This run uses the IHP SG13G2 PDK with a modified .lib file. The gates' delay, capacitance and power values were changed, so the results differ from those of the original IHP SG13G2. The other PDK files (.lef, .gds, wire RC) are unchanged.

**src/rtl/tg_mux_sel_ctrl.sv**
```systemverilog
// Select-line controller for the transmission-gate 2:1 mux cell.
// Enforces break-before-make with a programmable dead time and settle time.
module tg_mux_sel_ctrl #(
  parameter int DEAD_CYC   = 2,
  parameter int SETTLE_CYC = 3,
  parameter int CNT_W      = 8
) (
  input  logic       clk,
  input  logic       rst_n,
  input  logic       req_valid,
  output logic       req_ready,
  input  logic [1:0] req_sel,
  output logic       ckn1,
  output logic       ckp1,
  output logic       ckn2,
  output logic       ckp2,
  output logic [1:0] cur_sel,
  output logic       settled,
  output logic       err_sticky,
  input  logic       err_clr
);

  typedef enum logic [2:0] {
    OFF_ST = 3'd0,
    ON1_ST = 3'd1,
    ON2_ST = 3'd2,
    BREAK  = 3'd3,
    MAKE   = 3'd4
  } state_t;

  localparam logic [1:0] SEL_OFF = 2'b00;
  localparam logic [1:0] SEL_D1  = 2'b01;
  localparam logic [1:0] SEL_D2  = 2'b10;
  localparam logic [1:0] SEL_BAD = 2'b11;

  localparam logic [CNT_W-1:0] DEAD_LD   = CNT_W'(DEAD_CYC - 1);
  localparam logic [CNT_W-1:0] SETTLE_LD = CNT_W'(SETTLE_CYC - 1);

  state_t           state, state_nx;
  logic [1:0]       tgt, tgt_nx;
  logic [CNT_W-1:0] cnt, cnt_nx;

  logic       accept;
  logic [1:0] sel_eff;
  logic [1:0] stable_sel;
  logic       ckn1_nx, ckn2_nx, settled_nx, err_nx;
  logic [1:0] cur_sel_nx;

  assign accept  = req_valid && req_ready;
  // An illegal target is treated as "both off".
  assign sel_eff = (req_sel == SEL_BAD) ? SEL_OFF : req_sel;

  always_comb begin
    case (state)
      ON1_ST:  stable_sel = SEL_D1;
      ON2_ST:  stable_sel = SEL_D2;
      default: stable_sel = SEL_OFF;
    endcase
  end

  // State register; every output is registered from its *_nx value.
  always_ff @(posedge clk) begin
    if (!rst_n) begin
      state      <= OFF_ST;
      tgt        <= SEL_OFF;
      cnt        <= '0;
      ckn1       <= 1'b0;
      ckp1       <= 1'b1;
      ckn2       <= 1'b0;
      ckp2       <= 1'b1;
      cur_sel    <= SEL_OFF;
      settled    <= 1'b1;
      req_ready  <= 1'b1;
      err_sticky <= 1'b0;
    end else begin
      // NOTE: non-blocking assignments so every register samples pre-edge values.
      state      <= state_nx;
      tgt        <= tgt_nx;
      cnt        <= cnt_nx;
      ckn1       <= ckn1_nx;
      ckp1       <= ~ckn1_nx;
      ckn2       <= ckn2_nx;
      ckp2       <= ~ckn2_nx;
      cur_sel    <= cur_sel_nx;
      settled    <= settled_nx;
      req_ready  <= settled_nx;
      err_sticky <= err_nx;
    end
  end

  // Next-state and timing counter.
  always_comb begin
    // NOTE: defaults first so no path through the case can infer a latch.
    state_nx = state;
    tgt_nx   = tgt;
    cnt_nx   = cnt;
    case (state)
      OFF_ST, ON1_ST, ON2_ST: begin
        if (accept && (sel_eff != stable_sel)) begin
          tgt_nx = sel_eff;
          if (state == OFF_ST) begin
            state_nx = MAKE;
            cnt_nx   = SETTLE_LD;
          end else begin
            state_nx = BREAK;
            cnt_nx   = DEAD_LD;
          end
        end
      end
      BREAK: begin
        if (cnt == '0) begin
          if (tgt == SEL_OFF) begin
            state_nx = OFF_ST;
            cnt_nx   = '0;
          end else begin
            state_nx = MAKE;
            cnt_nx   = SETTLE_LD;
          end
        end else begin
          cnt_nx = cnt - 1'b1;
        end
      end
      MAKE: begin
        if (cnt == '0) state_nx = (tgt == SEL_D1) ? ON1_ST : ON2_ST;
        else           cnt_nx   = cnt - 1'b1;
      end
      default: begin
        state_nx = OFF_ST;
        tgt_nx   = SEL_OFF;
        cnt_nx   = '0;
      end
    endcase
  end

  // Output decode from the upcoming state, so outputs change on the same edge.
  always_comb begin
    ckn1_nx    = 1'b0;
    ckn2_nx    = 1'b0;
    cur_sel_nx = SEL_OFF;
    settled_nx = 1'b0;
    case (state_nx)
      OFF_ST: settled_nx = 1'b1;
      ON1_ST: begin
        ckn1_nx    = 1'b1;
        cur_sel_nx = SEL_D1;
        settled_nx = 1'b1;
      end
      ON2_ST: begin
        ckn2_nx    = 1'b1;
        cur_sel_nx = SEL_D2;
        settled_nx = 1'b1;
      end
      MAKE: begin
        ckn1_nx    = (tgt_nx == SEL_D1);
        ckn2_nx    = (tgt_nx == SEL_D2);
        cur_sel_nx = tgt_nx;
      end
      default: ;
    endcase
  end

  // An illegal accept outranks a simultaneous clear.
  always_comb begin
    err_nx = err_sticky;
    if (err_clr) err_nx = 1'b0;
    if (accept && (req_sel == SEL_BAD)) err_nx = 1'b1;
  end

endmodule

```
**config.mk**
```make
export PLATFORM = ihp-sg13g2
export DESIGN_NAME = tg_mux_sel_ctrl
export DESIGN_NICKNAME = d
export VERILOG_FILES = /design/src/rtl/tg_mux_sel_ctrl.sv
export SDC_FILE = /design/constraint.sdc
export NUM_CORES = 1
export LEC_CHECK = 0
export ABC_AREA = 1
export BUFFER_PORTS_ARGS = -buffer_cell sg13g2_buf_1
export CAP_MARGIN = 0
export CORE_UTILIZATION = 54
export CTS_CLUSTER_SIZE = 6
export DETAILED_ROUTE_END_ITERATION = 8
export GPL_TIMING_DRIVEN = 0
export HOLD_SLACK_MARGIN = 0.03
export LIB_FILES = /design/modified/sg13g2_stdcell_typ_1p20V_25C.lib
export MAX_ROUTING_LAYER = Metal4
export PLACE_DENSITY_LB_ADDON = 0.05
export SLEW_MARGIN = 20
export SYNTH_ARGS = -nofsm -noshare
export SYNTH_HDL_FRONTEND = slang
export SYNTH_SLANG_ARGS = --single-unit
```
**constraint.sdc**
```tcl
create_clock -name clk -period 2.9 [get_ports clk]
set_clock_uncertainty 0.1 [all_clocks]
set_input_delay 0.87 -clock clk [delete_from_list [all_inputs] [get_ports clk]]
set_output_delay 0.87 -clock clk [all_outputs]
set_load 0.005 [all_outputs]
```
**ihp-sg13g2_excerpts/config.mk**
```make
# From ihp-sg13g2/config.mk (excerpt)
# The design's config.mk overrides what is set with ?=.
export DONT_USE_CELLS += \
sg13g2_lgcp_1 \
sg13g2_sighold \
sg13g2_slgcp_1 \
sg13g2_dfrbp_2
export MIN_ROUTING_LAYER    ?= Metal2
export MAX_ROUTING_LAYER    ?= Metal5
```
**ihp-sg13g2_excerpts/tech.lef**
```lef
# From ihp-sg13g2/lef/sg13g2_tech.lef (excerpt)
LAYER Metal1
  TYPE ROUTING ;
  DIRECTION HORIZONTAL ;
  PITCH 0.42 ;
  WIDTH 0.16 ;
END Metal1
LAYER Metal2
  TYPE ROUTING ;
  DIRECTION VERTICAL ;
  PITCH 0.48 ;
  WIDTH 0.20 ;
END Metal2
LAYER Metal3
  TYPE ROUTING ;
  DIRECTION HORIZONTAL ;
  PITCH 0.42 ;
  WIDTH 0.20 ;
END Metal3
LAYER Metal4
  TYPE ROUTING ;
  DIRECTION VERTICAL ;
  PITCH 0.48 ;
  WIDTH 0.20 ;
END Metal4
LAYER Metal5
  TYPE ROUTING ;
  DIRECTION HORIZONTAL ;
  PITCH 0.42 ;
  WIDTH 0.20 ;
END Metal5
# From ihp-sg13g2/lef/sg13g2_stdcell.lef (excerpt)
SITE CoreSite
  CLASS CORE ;
  SIZE 0.48 BY 3.78 ;
END CoreSite
```
**ihp-sg13g2_excerpts/setRC.tcl**
```tcl
# From ihp-sg13g2/setRC.tcl (excerpt)
# Resistance in kohm and capacitance in pF, per um of wire. Final timing uses extracted values instead.
set_layer_rc -layer Metal2 -resistance 2.53519E-03 -capacitance 1.69121E-04
set_layer_rc -layer Metal3 -resistance 1.54329E-03 -capacitance 1.82832E-04
set_layer_rc -layer Metal4 -resistance 6.31424E-04 -capacitance 1.66454E-04
set_layer_rc -layer Metal5 -resistance 6.84051E-04 -capacitance 8.57431E-05
set_wire_rc -signal -resistance 2.07259E-03 -capacitance 1.73072E-04
set_wire_rc -clock -resistance 2.48603E-03 -capacitance 1.44812E-04
```
**ihp-sg13g2_excerpts/modified/cells.lib**
```liberty
/* modified .lib: these are not the original PDK's values */
/* Excerpt of the modified library that the flow read. Cells: for some kinds of gate, the type with
   the most total area after synthesis of run 1. It also covers part of the worst setup path after
   synthesis of run 1. Delay tables are given for some arcs of that path, cut to the rows and
   columns near its slews and loads. The other tables are samples, cut to their first index points.
   Other cells, attributes and tables are omitted. */
/* /design/modified/sg13g2_stdcell_typ_1p20V_25C.lib (modified) */
library (sg13g2_stdcell_typ_1p20V_25C) {
  delay_model : table_lookup;
  capacitive_load_unit (1,pf);
  leakage_power_unit : "1pW";
  time_unit : "1ns";
  voltage_unit : "1V";
  nom_voltage : 1.2;
  power_lut_template (POWER_7x7ds1) {
    variable_1 : input_transition_time;
    variable_2 : total_output_net_capacitance;
  }
  lu_table_template (TIMING_DELAY_7x7ds1) {
    variable_1 : input_net_transition;
    variable_2 : total_output_net_capacitance;
  }
  power_lut_template (passive_POWER_7x1ds1) {
    variable_1 : input_transition_time;
  }
  cell (sg13g2_a21oi_1) {
    area : 9.072;
    cell_leakage_power : 53.8042;
    pin (Y) {
      direction : "output";
      function : "!((A1*A2)+B1)";
      max_capacitance : 0.3;
      timing () {
        related_pin : "A1";
        timing_sense : negative_unate;
        timing_type : combinational;
        cell_rise (TIMING_DELAY_7x7ds1) {
          index_1 ("0.0186, 0.0966");
          index_2 ("0.001, 0.0234, 0.039");
          values ( \
            "0.0788091, 0.300221, 0.451476", \
            "0.122048, 0.354752, 0.50672" \
          );
        }
      }
    }
    pin (A1) {
      direction : "input";
      capacitance : 0.00349615;
    }
    pin (A2) {
      direction : "input";
      capacitance : 0.00353741;
    }
    pin (B1) {
      direction : "input";
      capacitance : 0.00333882;
    }
  }
  cell (sg13g2_and2_1) {
    area : 9.072;
    cell_leakage_power : 82.566;
    pin (X) {
      direction : "output";
      function : "(A*B)";
      max_capacitance : 0.3;
      timing () {
        related_pin : "A";
        timing_sense : positive_unate;
        timing_type : combinational;
        cell_rise (TIMING_DELAY_7x7ds1) {
          index_1 ("0.0186, 0.0966");
          index_2 ("0.001, 0.0234");
          values ( \
            "0.0590048, 0.120223", \
            "0.0876536, 0.149738" \
          );
        }
      }
    }
    pin (A) {
      direction : "input";
      capacitance : 0.00322905;
    }
    pin (B) {
      direction : "input";
      capacitance : 0.00322087;
    }
  }
  cell (sg13g2_buf_4) {
    area : 14.5152;
    cell_leakage_power : 242.895;
    pin (X) {
      direction : "output";
      function : "A";
      max_capacitance : 1.2;
      timing () {
        related_pin : "A";
        timing_sense : positive_unate;
        timing_type : combinational;
        cell_rise (TIMING_DELAY_7x7ds1) {
          index_1 ("0.0186, 0.0966, 0.174");
          index_2 ("0.001, 0.0936, 0.156");
          values ( \
            "0.120467, 0.249002, 0.32384", \
            "0.191355, 0.321902, 0.39635", \
            "0.241517, 0.376268, 0.450429" \
          );
        }
      }
    }
    pin (A) {
      direction : "input";
      capacitance : 0.00422045;
    }
  }
  cell (sg13g2_dfrbpq_1) {
    area : 48.9888;
    cell_leakage_power : 296.099;
    pin (Q) {
      direction : "output";
      function : "IQ";
      max_capacitance : 0.3;
      timing () {
        related_pin : "CLK";
        timing_sense : non_unate;
        timing_type : rising_edge;
        cell_rise (TIMING_DELAY_7x7ds1) {
          index_1 ("0.0186, 0.0966");
          index_2 ("0.001, 0.0234, 0.039");
          values ( \
            "0.140681, 0.1994, 0.238385", \
            "0.174495, 0.233732, 0.272821" \
          );
        }
      }
    }
    pin (CLK) {
      direction : "input";
      capacitance : 0.00279738;
      internal_power () {
        rise_power (passive_POWER_7x1ds1) {
          index_1 ("0.0186, 0.0966, 0.174");
          values ( \
            "0.00850604, 0.00820859, 0.00822891" \
          );
        }
      }
    }
    pin (D) {
      direction : "input";
      capacitance : 0.00143382;
    }
    pin (RESET_B) {
      direction : "input";
      capacitance : 0.00513753;
    }
    ff (IQ,IQN) {
      clear : "RESET_B'";
      clocked_on : "CLK";
      next_state : "D";
    }
  }
  cell (sg13g2_inv_1) {
    area : 5.4432;
    cell_leakage_power : 39.062;
    pin (Y) {
      direction : "output";
      function : "!(A)";
      max_capacitance : 0.3;
      timing () {
        related_pin : "A";
        timing_sense : negative_unate;
        timing_type : combinational;
        cell_rise (TIMING_DELAY_7x7ds1) {
          index_1 ("0.0186, 0.0966");
          index_2 ("0.001, 0.0234");
          values ( \
            "0.0285849, 0.118007", \
            "0.0553684, 0.177057" \
          );
        }
      }
    }
    pin (A) {
      direction : "input";
      capacitance : 0.0030395;
    }
  }
  cell (sg13g2_nand2_1) {
    area : 7.2576;
    cell_leakage_power : 42.2477;
    pin (Y) {
      direction : "output";
      function : "!(A*B)";
      max_capacitance : 0.3;
      timing () {
        related_pin : "A";
        timing_sense : negative_unate;
        timing_type : combinational;
        cell_rise (TIMING_DELAY_7x7ds1) {
          index_1 ("0.0186, 0.0966, 0.174");
          index_2 ("0.001, 0.0234, 0.039");
          values ( \
            "0.0213549, 0.0816487, 0.12229", \
            "0.0410833, 0.121742, 0.163834", \
            "0.0509285, 0.15351, 0.200628" \
          );
        }
      }
      internal_power () {
        related_pin : "B";
        rise_power (POWER_7x7ds1) {
          index_1 ("0.0186, 0.0966, 0.174");
          index_2 ("0.001, 0.0234, 0.039");
          values ( \
            "0.0012468, 0.0013411, 0.00132532", \
            "0.00114929, 0.00125409, 0.00125741", \
            "0.00122365, 0.00121467, 0.00123839" \
          );
        }
      }
    }
    pin (A) {
      direction : "input";
      capacitance : 0.00349198;
    }
    pin (B) {
      direction : "input";
      capacitance : 0.00360353;
    }
  }
  cell (sg13g2_nand2_2) {
    area : 10.8864;
    pin (Y) {
      direction : "output";
      function : "!(A*B)";
      max_capacitance : 0.6;
      timing () {
        related_pin : "B";
        timing_sense : negative_unate;
        timing_type : combinational;
        cell_fall (TIMING_DELAY_7x7ds1) {
          index_1 ("0.0186, 0.0966, 0.174");
          index_2 ("0.001, 0.0468");
          values ( \
            "0.0315274, 0.125194", \
            "0.0539142, 0.159944", \
            "0.0664827, 0.189601" \
          );
        }
      }
    }
    pin (A) {
      direction : "input";
      capacitance : 0.00676586;
    }
    pin (B) {
      direction : "input";
      capacitance : 0.00691289;
    }
  }
  cell (sg13g2_nor2_1) {
    area : 7.2576;
    cell_leakage_power : 61.3634;
    pin (Y) {
      direction : "output";
      function : "!(A+B)";
      max_capacitance : 0.3;
      internal_power () {
        related_pin : "B";
        rise_power (POWER_7x7ds1) {
          index_1 ("0.0186, 0.0966, 0.174");
          index_2 ("0.001, 0.0234");
          values ( \
            "0.00246908, 0.0029309", \
            "0.00237688, 0.00265092", \
            "0.0025472, 0.00262647" \
          );
        }
      }
    }
    pin (A) {
      direction : "input";
      capacitance : 0.00386166;
    }
    pin (B) {
      direction : "input";
      capacitance : 0.00370721;
    }
  }
  cell (sg13g2_nor2b_1) {
    area : 9.072;
    pin (Y) {
      direction : "output";
      function : "!(A+!B_N)";
      max_capacitance : 0.3;
      timing () {
        related_pin : "A";
        timing_sense : negative_unate;
        timing_type : combinational;
        cell_rise (TIMING_DELAY_7x7ds1) {
          index_1 ("0.0186, 0.0966");
          index_2 ("0.001, 0.0234");
          values ( \
            "0.0363817, 0.173131", \
            "0.0600017, 0.209461" \
          );
        }
      }
    }
    pin (A) {
      direction : "input";
      capacitance : 0.00371282;
    }
    pin (B_N) {
      direction : "input";
      capacitance : 0.00287773;
    }
  }
  cell (sg13g2_o21ai_1) {
    area : 9.072;
    cell_leakage_power : 94.98;
    pin (Y) {
      direction : "output";
      function : "!((A1+A2)*B1)";
      max_capacitance : 0.3;
      timing () {
        related_pin : "A1";
        timing_sense : negative_unate;
        timing_type : combinational;
        cell_rise (TIMING_DELAY_7x7ds1) {
          index_1 ("0.0186, 0.0966, 0.174");
          index_2 ("0.001, 0.0234, 0.039");
          values ( \
            "0.0808782, 0.270589, 0.400491", \
            "0.115371, 0.309799, 0.440043", \
            "0.1378, 0.343356, 0.474077" \
          );
        }
      }
    }
    pin (A1) {
      direction : "input";
      capacitance : 0.0030344;
    }
    pin (A2) {
      direction : "input";
      capacitance : 0.00300654;
    }
    pin (B1) {
      direction : "input";
      capacitance : 0.00288867;
    }
  }
  cell (sg13g2_tiehi) {
    area : 7.2576;
    cell_leakage_power : 49.9368;
    pin (L_HI) {
      direction : "output";
      function : "1";
    }
  }
  cell (sg13g2_xnor2_1) {
    area : 14.5152;
    cell_leakage_power : 144.128;
    pin (Y) {
      direction : "output";
      function : "!(A^B)";
      max_capacitance : 0.3;
      timing () {
        related_pin : "A";
        timing_sense : non_unate;
        timing_type : combinational;
        cell_rise (TIMING_DELAY_7x7ds1) {
          index_1 ("0.0186, 0.0966");
          index_2 ("0.001, 0.0234");
          values ( \
            "0.0489565, 0.167773", \
            "0.073744, 0.196725" \
          );
        }
      }
    }
    pin (A) {
      direction : "input";
      capacitance : 0.00607153;
    }
    pin (B) {
      direction : "input";
      capacitance : 0.00549537;
    }
  }
}
```
Results with the modified .lib:
### Yosys cells after proc, flatten, opt, wreduce, memory -nomap -nowiden

Cells that the tools add are included.

| storage, ports and cells | value |
|---|---|
| register bits after elaboration | 21 |
| input port bits | 6 |
| output and inout bits | 9 |
| logic and storage cells | 62 |

| cells by class | value |
|---|---|
| add/subtract/negate cells | 1 |
| eq/ne operators | 14 |
| muxes and demuxes | 23 |
| bitwise gates (word level) | 2 |
| reduce and logical (&&, ||, !) cells | 12 |

Operators with widths:

| cell | number |
|---|---|
| two-way mux 8 bit | 3 |
| case mux 8 bit (3 select lines) | 1 |
| two-way mux 3 bit | 5 |
| two-way mux 2 bit | 5 |
| == test 3 x 2 -> 1 bit, second input constant | 3 |
| case mux 3 bit (3 select lines) | 1 |
| logical NOT 8 bit | 1 |
| case mux 2 bit (2 select lines) | 2 |
| subtractor 8 x 1 -> 8 bit, second input constant | 1 |
| == test 3 x 1 -> 1 bit, second input constant | 2 |
| == test 3 bit, second input constant | 2 |
| logical NOT 3 bit | 2 |
| case mux 2 bit (3 select lines) | 1 |
| OR reduction 3 bit | 2 |
| == test 2 x 1 -> 1 bit, second input constant | 2 |
| == test 2 bit, second input constant | 2 |
| inequality test 2 bit, second input constant | 2 |
| case mux 1 bit (2 select lines) | 2 |
| logical AND 1 bit | 3 |
| two-way mux 1 bit | 3 |
| logical NOT 2 bit | 1 |
| inequality test 2 bit | 1 |
| NOT 1 bit | 2 |
| AND reduction 2 bit | 1 |
| other kinds (2) | 2 |

### Longest topological paths before layout

Gate-level depths: netlist of run 1.

| depth | value |
|---|---|
| word-level depth | 9 |
| depth in mapped cells | 13 |
| mapped depth without buffers | 13 |

### Worst setup path before layout of run 1

No wires, ideal clock.

| timing | value |
|---|---|
| path type | input to register |
| from | in req_sel[1] |
| to | reg ckn1 |
| library setup time | 0.109 ns |
| arrival time | 1.744 ns |
| data required time | 2.691 ns |
| slack | 0.947 ns |
| stages on the path | 13 |
| buffers on the path | 0 |
| cell sequence | inv_1 > nand2_1 > xnor2_1 > nand2_2 > nand2_2 > nand2_1 > nand2_1 > nand2_1 > nor2b_1 > nand2_1 > nand2_1 > nand2_1 > nor2b_1 |

| on the way | value |
|---|---|
| cells in the longest elaborated chain, start to end | 8 |
| elaborated cells between the ends (all ways) | 12 |
| those cells by class | 5 x eq/ne; 6 x mux; 1 x reduce/logical |

RTL lines:

| element | line | RTL |
|---|---|---|
| start, declared | 12 | `input logic [1:0] req_sel,` |
| == test 2 bit | 51 | `assign sel_eff = (req_sel == SEL_BAD) ? SEL_OFF : req_sel;` |
| two-way mux 2 bit (*) | 51 |  |
| inequality test 2 bit | 99 | `if (accept && (sel_eff != stable_sel)) begin` |
| logical AND 1 bit | 99 |  |
| two-way mux 3 bit / two-way mux 2 bit (equally long branches) | 99 |  |
| case mux 3 bit (3 select lines) / case mux 2 bit (2 select lines) (equally long branches) | 97 | `case (state)` |
| == test 3 bit (tied with other cells) | 141 | `case (state_nx)` |
| case mux 1 bit (2 select lines) (*) | 141 |  |
| end signal, assigned | 80 | `ckn1 <= ckn1_nx;` |
| end, declared | 13 | `output logic ckn1,` |

Every way passes the cells marked *; elsewhere a longest branch is shown, timed or not.
A chain may end at the register's enable or synchronous reset.

### Worst setup path in the final report of run 1

| timing | value |
|---|---|
| from | in req_sel[0] |
| to | reg ckn1 |

The elaborated chain is that of the path after synthesis.

### Use of the excerpt's cells after synthesis of run 1

Instances and area:

| library cell | number | area of all instances (um^2) |
|---|---|---|
| dfrbpq_1 | 21 | 1028.8 |
| nand2_1 | 31 | 225.0 |
| nor2_1 | 18 | 130.6 |
| nand2_2 | 9 | 98.0 |
| o21ai_1 | 9 | 81.6 |
| inv_1 | 14 | 76.2 |
| and2_1 | 7 | 63.5 |
| nor2b_1 | 6 | 54.4 |
| xnor2_1 | 3 | 43.5 |
| buf_4 | 2 | 29.0 |
| a21oi_1 | 3 | 27.2 |
| tiehi | 1 | 7.3 |
| types not in the excerpt (11) | 32 | 317.5 |
| all cells | 156 | 2182.7 |

### Slew, load and delay along the worst setup path after synthesis of run 1

No wires, ideal clock.

| start of the path | value |
|---|---|
| path type | input to register |
| input arrival | 0.8700 ns |

Arcs:

| library cell | pins | transitions | input transition (ns) | fanout | load capacitance (pF) | cell delay (ns) |
|---|---|---|---|---|---|---|
| inv_1 | A -> Y | fall -> rise | 0.0000 | 2 | 0.0073 | 0.0453 |
| nand2_1 | A -> Y | rise -> fall | 0.0474 | 2 | 0.0087 | 0.0689 |
| xnor2_1 | A -> Y | fall -> rise | 0.0613 | 1 | 0.0072 | 0.0960 |
| nand2_2 | B -> Y | rise -> fall | 0.0836 | 2 | 0.0101 | 0.0708 |
| nand2_2 | A -> Y | fall -> rise | 0.0496 | 4 | 0.0180 | 0.0527 |
| nand2_1 | A -> Y | rise -> fall | 0.0510 | 1 | 0.0034 | 0.0476 |
| nand2_1 | A -> Y | fall -> rise | 0.0359 | 1 | 0.0035 | 0.0331 |
| nand2_1 | A -> Y | rise -> fall | 0.0374 | 2 | 0.0102 | 0.0717 |
| nor2b_1 | A -> Y | fall -> rise | 0.0674 | 3 | 0.0112 | 0.1167 |
| nand2_1 | A -> Y | rise -> fall | 0.1190 | 4 | 0.0132 | 0.1145 |
| nand2_1 | A -> Y | fall -> rise | 0.0939 | 2 | 0.0073 | 0.0629 |
| nand2_1 | A -> Y | rise -> fall | 0.0514 | 1 | 0.0036 | 0.0485 |
| nor2b_1 | A -> Y | fall -> rise | 0.0379 | 1 | 0.0014 | 0.0449 |

| end of the path | value |
|---|---|
| arrival time | 1.7438 ns |
| data required time | 2.6912 ns |
| slack | 0.9474 ns |

Results with the modified .lib:
==> results_dict.tcl, run 1 <==
set metrics [dict create \
    cts_sinks 21 \
    syn2layout_area_growth_pct 15.0 \
    antenna_found_initial 0 \
    start_kind "input pin" \
    initial_core_util_pct 57.4 \
    worstSetupPathType "in -> reg" \
    slowest_delay_ns 0.16 \
    outcome "finished, final reports clean" \
    metal4_usage_pct 0 \
    maxCapViolations 0 \
    dieArea_um2 9720 \
    cp_slowest_cell "nor2b_1" \
    cpMostUsedCell "nand2_1" \
    period_share_pct 67.3 \
    ir_drop_v 0.00290 \
    num_rows 16 \
    avgSynthCellArea_um2 14.0 \
    drv_slew 0 \
    vias 1011 \
    drc 0 \
    boundaryPins 15 \
    antenna_left 0 \
    place_area_um2 2440 \
    syn_area_um2 2180 \
    fin_crit_ns 1.95 \
    timing.rr.end "ckn1$_SDFF_PN0_" \
    required_ns 3.06 \
    cp_max_fo 4 \
    netlist_instances 156 \
    ctsHoldBuffers 0 \
    grt_pass1_vias 983 \
    numPortBuffers 14 \
    seq_area_frac_synth_pct 47.1 \
    p_per_area_nw_per_um2 306 \
    via_per_inst 5.08 \
    use_metal2_pct 16.0 \
    yosys.cell_count.top_type "nand2_1" \
    layout.nets 204 \
    synth.top_cells.by_area "dfrbpq_1, nand2_1, nor2_1" \
    endpoint "ckn1$_SDFF_PN0_" \
    ys.flop_type "dfrbpq_1" \
    wirelength_um 3380 \
    whs_ns 0.255 \
    clk_latency_ns 0.38 \
    gr-usage-metal3_pct 7.47 \
    yosysWarnings 1 \
    postCtsSetupBuffers 0 \
    rr_startpoint "state[0]$_SDFF_PN0_" \
    max_clock_freq_mhz 512 \
    reg2reg_depth 13 \
    first_pass_iters 4 \
    hold_class "reg -> reg" \
    crit_chain "buf_1 -> inv_1 -> nand2_1 -> xnor2_1 -> nand2_2 -> nand2_2 -> nand2_1 -> nand2_1 -> nand2_1 -> nor2b_1 -> nand2_1 -> nand2_1 -> nand2_1 -> nor2b_1" \
    cts_made_buffers 5 \
    maxSlewHeadroom_pct 86.7 \
    diodes 0 \
    overflow 0 \
    finalSetupViolations 0 \
    hpwl_um 2740 \
    core_area_um2 3800 \
    synthTopCellsByCount "nand2_1, dfrbpq_1, nor2_1, inv_1" \
    finalNonFillerCells 199 \
    post_cts.resized_instances 0 \
    top_usage_layer "Metal2" \
    clk_pin_slew_ns 0.11 \
    finalHoldViolCount 0 \
    ctsHtreeMaxLevel 2 \
    cts.path.max_buffers 2 \
    synth_top_area_share_pct 47.1 \
    rsz0062_at_grt "false" \
    synth-seq-cells 21 \
    die_y_um 98.6 \
    p_leak_nw 67.5 \
    fin_ws_ns 0.947 \
    place_congestion 0.544 \
    crit_path_end_kind "flip-flop" \
    fin_area_um2 2510 \
    die_width_um 98.6 \
    fin_setup_tns_ns 0 \
    setup.worst_path.start "req_sel[0]" \
    taps 0 \
    cp.arrival_ns 2.12 \
    grt_pass1_wl_um 5770 \
    dp_slack_ns 0.583 \
    tightest_slew_ns 0.334 \
    drv_fanout 0 \
    ys_types 23 \
    wl_per_cell_um 17.0 \
    drive_gt1_share_pct 12.6 \
    grt_max_degree 9 \
    cts_tree "built" \
    synth_top_area_cell "dfrbpq_1" \
    track_usage_pct 7.80 \
    cts_root_buf "buf_2" \
    rrSetupSlack_ns 1.27 \
    drt_iter0_markers 77 \
    dpl.cell_count 191 \
]
[critical path: cells and delay by family]
| family | cells | cell delay [ns] |
|---|---|---|
| buffers and inverters | 2 | 0.18 |
| XOR/XNOR | 1 | 0.11 |
| AND/OR/NAND/NOR | 11 | 0.94 |
[power breakdown]
part | internal (W) | switching, W
Combinational | 0.0000901 | 0.000188
Clock | 0.0000405 | 0.0000643
Sequential | 0.000354 | 0.0000300
[registers in the layout (all words and copies together), names as in the netlist]
| name | count |
|---|---|
| state | 3 |
| ckn1 | 1 |
| cnt | 8 |
| ckp1 | 1 |
| settled | 1 |
| tgt | 2 |
| ckp2 | 1 |
| ckn2 | 1 |
| cur_sel | 2 |
| err_sticky | 1 |
[layout make-up]
cell class,count,area (um2)
repair buffers,15,109
inverters,15,83.5
fillers,217,1290
flip-flops and latches,21,1030
plain buffers,3,36.3
clock buffers,8,72.6
multi-input cells,116,1030
tie cells,21,152
[metrics by stage]
stage                     util [%]  power [W]
final                         66.0   0.000767
after detailed placement      64.1   0.000671
after global placement        63.9   0.000659
after CTS                     66.0   0.000771
after global routing          66.0   0.000826
after floorplan                  -   0.000607
[worst min-delay path by stage]
| stage | start | endpoint | slack, ns | cells past startpoint |
|---|---|---|---|---|
| floorplan | cnt[5]$_SDFFE_PN0P_ | cnt[5]$_SDFFE_PN0P_ | 0.21 | 2 |
| global placement | cnt[4]$_SDFFE_PN0P_ | cnt[4]$_SDFFE_PN0P_ | 0.22 | 2 |
| detailed placement | cnt[4]$_SDFFE_PN0P_ | cnt[4]$_SDFFE_PN0P_ | 0.23 | 2 |
| CTS | cnt[4]$_SDFFE_PN0P_ | cnt[4]$_SDFFE_PN0P_ | 0.26 | 2 |
| global route | cnt[5]$_SDFFE_PN0P_ | cnt[5]$_SDFFE_PN0P_ | 0.29 | 2 |
| finish | cnt[4]$_SDFFE_PN0P_ | cnt[4]$_SDFFE_PN0P_ | 0.26 | 2 |
[layout by cell type, fill, tap and decap left out]
| master | instances |
|---|---|
| a21oi_1 | 3 |
| a22oi_1 | 1 |
| and2_1 | 7 |
| buf_1 | 16 |
| buf_2 | 8 |
| buf_4 | 2 |
| dfrbpq_1 | 21 |
| inv_1 | 14 |
| inv_2 | 1 |
| nand2_1 | 31 |
| nand2_2 | 9 |
| nand2b_1 | 6 |
| nand2b_2 | 1 |
| nand3_1 | 9 |
| nand3b_1 | 1 |
| nand4_1 | 1 |
| nor2_1 | 18 |
| nor2_2 | 2 |
| nor2b_1 | 6 |
| nor3_1 | 7 |
| nor3_2 | 2 |
| o21ai_1 | 9 |
| tiehi | 21 |
| xnor2_1 | 3 |
[logic make-up after synthesis]
logic type | share of synthesized area (%)
compound gates | 5.48
xor+xnor | 2.00
buf+inv | 5.49
flops | 47.1
other cells | 0.333
simple gates | 39.6
[metal layers]
| metal | share of wire, % | routed length [um] | up-vias |
|---|---|---|---|
| Metal1 | - | - | 571 |
| Metal4 | 4.1 | 137 | 0 |
| Metal3 | 39 | 1320 | 25 |
| Metal5 | 0 | 0 | - |
| Metal2 | 57 | 1930 | 415 |
(Power assumes the default switching activity.)
==> inputs of run 2 (changes only) <==
--- a/config.mk
+++ b/config.mk
@@ -5,7 +5,7 @@
 export SDC_FILE = /design/constraint.sdc
 export NUM_CORES = 1
 export LEC_CHECK = 0
-export ABC_AREA = 1
+export ABC_AREA = 0
 export BUFFER_PORTS_ARGS = -buffer_cell sg13g2_buf_1
 export CAP_MARGIN = 0
 export CORE_UTILIZATION = 54
==> constraint.sdc (replaced) <==
create_clock -name clk -period 1.8 [get_ports clk]
set_clock_uncertainty 0.1 [all_clocks]
set_input_delay 0.54 -clock clk [delete_from_list [all_inputs] [get_ports clk]]
set_output_delay 0.54 -clock clk [all_outputs]
set_load 0.005 [all_outputs]
Results with the modified .lib:
==> run 2 against run 1 <==
Against the previous run:
- the run now ends with setup timing unresolved
- die area increased by 8.4%
- clock power up 61%
- final cell count increased by 23%
- routed wire length is 59% higher
- setup slack got worse by 0.96 ns
- first-iteration DRC count rose by 110%
- flip-flop and latch count unchanged
- register-to-register slack worse by 1.2 ns
- utilization is 10 points higher
- critical endpoint is now cnt[2]$_SDFFE_PN0P_
- largest power group is now combinational cells
==> results_dict.tcl, run 2 <==
set metrics [dict create \
    overflow 0 \
    ys.flop_type "dfrbpq_1" \
    ctsHoldBuffers 0 \
    fin_ws_ns -0.0113 \
    antenna_found_initial 0 \
    die_y_um 103 \
    maxCapViolations 0 \
    first_pass_iters 4 \
    numPortBuffers 12 \
    fin_area_um2 3290 \
    drive_gt1_share_pct 17.6 \
    cts_tree "built" \
    boundaryPins 15 \
    wl_per_cell_um 22.0 \
    drt_iter0_markers 162 \
    synth_top_area_share_pct 41.7 \
    place_congestion 0.577 \
    drv_slew 0 \
    grt_pass1_vias 1335 \
    synth_top_area_cell "dfrbpq_1" \
    fin_crit_ns 1.81 \
    p_sw_w 0.000731 \
    dieArea_um2 10500 \
    p_leak_nw 64.7 \
    syn_area_um2 2470 \
    seqPwrFrac_pct 39.5 \
    core_area_um2 4320 \
    worstSetupPathType "in -> reg" \
    wl_metal4_um 568 \
    routed-wl-metal3_um 2190 \
    fin_util_pct 76.3 \
    clk_latency_ns 0.38 \
    p_total_w 0.00179 \
    taps 0 \
    p_per_area_nw_per_um2 544 \
    hpwl_um 3700 \
    final_cell_mix "buf_1, nor2_1, tiehi" \
    grt_max_degree 9 \
    violations "setup timing" \
    layout.nets 249 \
    maxSlewHeadroom_pct 87.1 \
    ctsHtreeMaxLevel 2 \
    num_rows 17 \
    rsz0062_at_grt "true" \
    yosysWarnings 1 \
    hold_class "reg -> reg" \
    antenna_left 0 \
    finalSetupViolations 2 \
    cp.arrival_ns 2.01 \
    power.internal_w 0.00106 \
    yosys.cell_count.top_type "nor2_1" \
    power_frac_comb_pct 51.0 \
    synthTopCellsByCount "nor2_1, dfrbpq_1, a21oi_1, nand2_1, o21ai_1" \
    syn2layout_area_growth_pct 33.4 \
    start_kind "input pin" \
    finalNonFillerCells 244 \
    clk_pin_slew_ns 0.11 \
    cts_root_buf "buf_2" \
    period_share_pct 101 \
    fin_setup_tns_ns -0.0195 \
    synth-seq-cells 21 \
    die_width_um 103 \
    required_ns 2.00 \
    dpl.cell_count 213 \
    drc 0 \
    synth.top_cells.by_area "dfrbpq_1, nor2_1, a21oi_1" \
    place_area_um2 2780 \
    swShare_pct 40.8 \
    avgSynthCellArea_um2 14.2 \
    top_regs "cnt (8), state (3)" \
    cp_max_fo 6 \
    vias 1505 \
    largest_reg_flops 8 \
    wl_metal2_um 2620 \
    final_common_cell "buf_1" \
    grt_pass1_wl_um 8560 \
    cts.path.max_buffers 2 \
    ir_drop_v 0.00931 \
    initial_core_util_pct 57.2 \
    netlist_instances 174 \
    seq_area_frac_synth_pct 41.7 \
    cts_sinks 21 \
    track_usage_pct 10.2 \
    wirelength_um 5380 \
    drv_fanout 0 \
    outcome "finished with violations" \
    diodes 0 \
    ys_types 30 \
    tightest_slew_ns 0.324 \
    finalHoldViolCount 0 \
    crit_path_end_kind "flip-flop" \
    top_register "cnt" \
    max_clock_freq_mhz 552 \
    cts_made_buffers 5 \
    p_clk_share_pct 9.4 \
    via_per_inst 6.17 \
]
-- run 2: cell count changes after synthesis, moves of 5 or more --
cell	delta
nor2_1	+7
inv_1	-8
nand2_1	-16
a21oi_1	+15
or2_1	+6
o21ai_1	+5
and2_1	-5
nor4_1	+5
nand4_1	+5
nand2_2	-7
-- run 2: per-layer routing --
| metal | global-route usage [%] | vias to the layer above | part of all wire [%] |
|---|---|---|---|
| Metal5 | - | - | 0 |
| Metal4 | 0 | 0 | 11 |
| Metal3 | 9.79 | 103 | 41 |
| Metal2 | 21.0 | 664 | 49 |
| Metal1 | - | 738 | - |
-- run 2: cells by family after synthesis --
| family | share of synthesized area, % |
|---|---|
| buffers and inverters | 5.29 |
| AOI/OAI and AO/OA | 15.4 |
| xor gates and xnor gates | 2.35 |
| DFF | 41.7 |
| muxes | 2.20 |
| and+or+nand+nor | 32.8 |
| other | 0.294 |
-- run 2: critical path: stages --
cell	delay (ns)
buf_16	0.10
xnor2_1	0.11
mux2_1	0.22
or2_1	0.15
a221oi_1	0.23
buf_2	0.28
mux2_1	0.31
and4_1	0.08
-- run 2: cell type report --
cell class,count,area (um2)
multi-input cells,138,1370
flip-flops and latches,21,1040
fillers,195,1030
repair buffers,43,483
tie cells,21,152
plain buffers,7,147
clock buffers,8,72.6
inverters,6,32.7
-- run 2: final timing paths --
| kind | startpoint | end | slack (ns) | depth (start not counted) |
|---|---|---|---|---|
| worst max-delay path | req_sel[1] | cnt[2]$_SDFFE_PN0P_ | -0.01 | 8 |
| worst min-delay path | cnt[5]$_SDFFE_PN0P_ | cnt[5]$_SDFFE_PN0P_ | 0.25 | 2 |
| worst max register to register | state[0]$_SDFF_PN0_ | cnt[2]$_SDFFE_PN0P_ | 0.05 | 7 |
| worst min register to register | cnt[5]$_SDFFE_PN0P_ | cnt[5]$_SDFFE_PN0P_ | 0.25 | 2 |
-- run 2: timing repair --
action,in CTS,in global routing
resized for setup,28,14
setup endpoints to repair,18,16
hold endpoints to repair,0,0
pin swaps,5,12
cloned,0,0
setup buffers,7,17
-- run 2: stage by stage --
step                      hold WS (ns)  setup slack, ns
after floorplan                  0.179           -0.341
after global routing             0.271          -0.0814
final                            0.247          -0.0113
after CTS                        0.246          0.00394
after detailed placement         0.205           -0.782
after global placement           0.192           -0.651
-- run 2: power groups by stage --
stage | combinational, W | sequential, W | clock, W
floorplan | 0.000516 | 0.000685 | 0
global placement | 0.000641 | 0.000697 | 0
detailed placement | 0.000674 | 0.000701 | 0
CTS | 0.000745 | 0.000699 | 0.000174
global route | 0.00100 | 0.000721 | 0.000194
finish | 0.000915 | 0.000708 | 0.000169
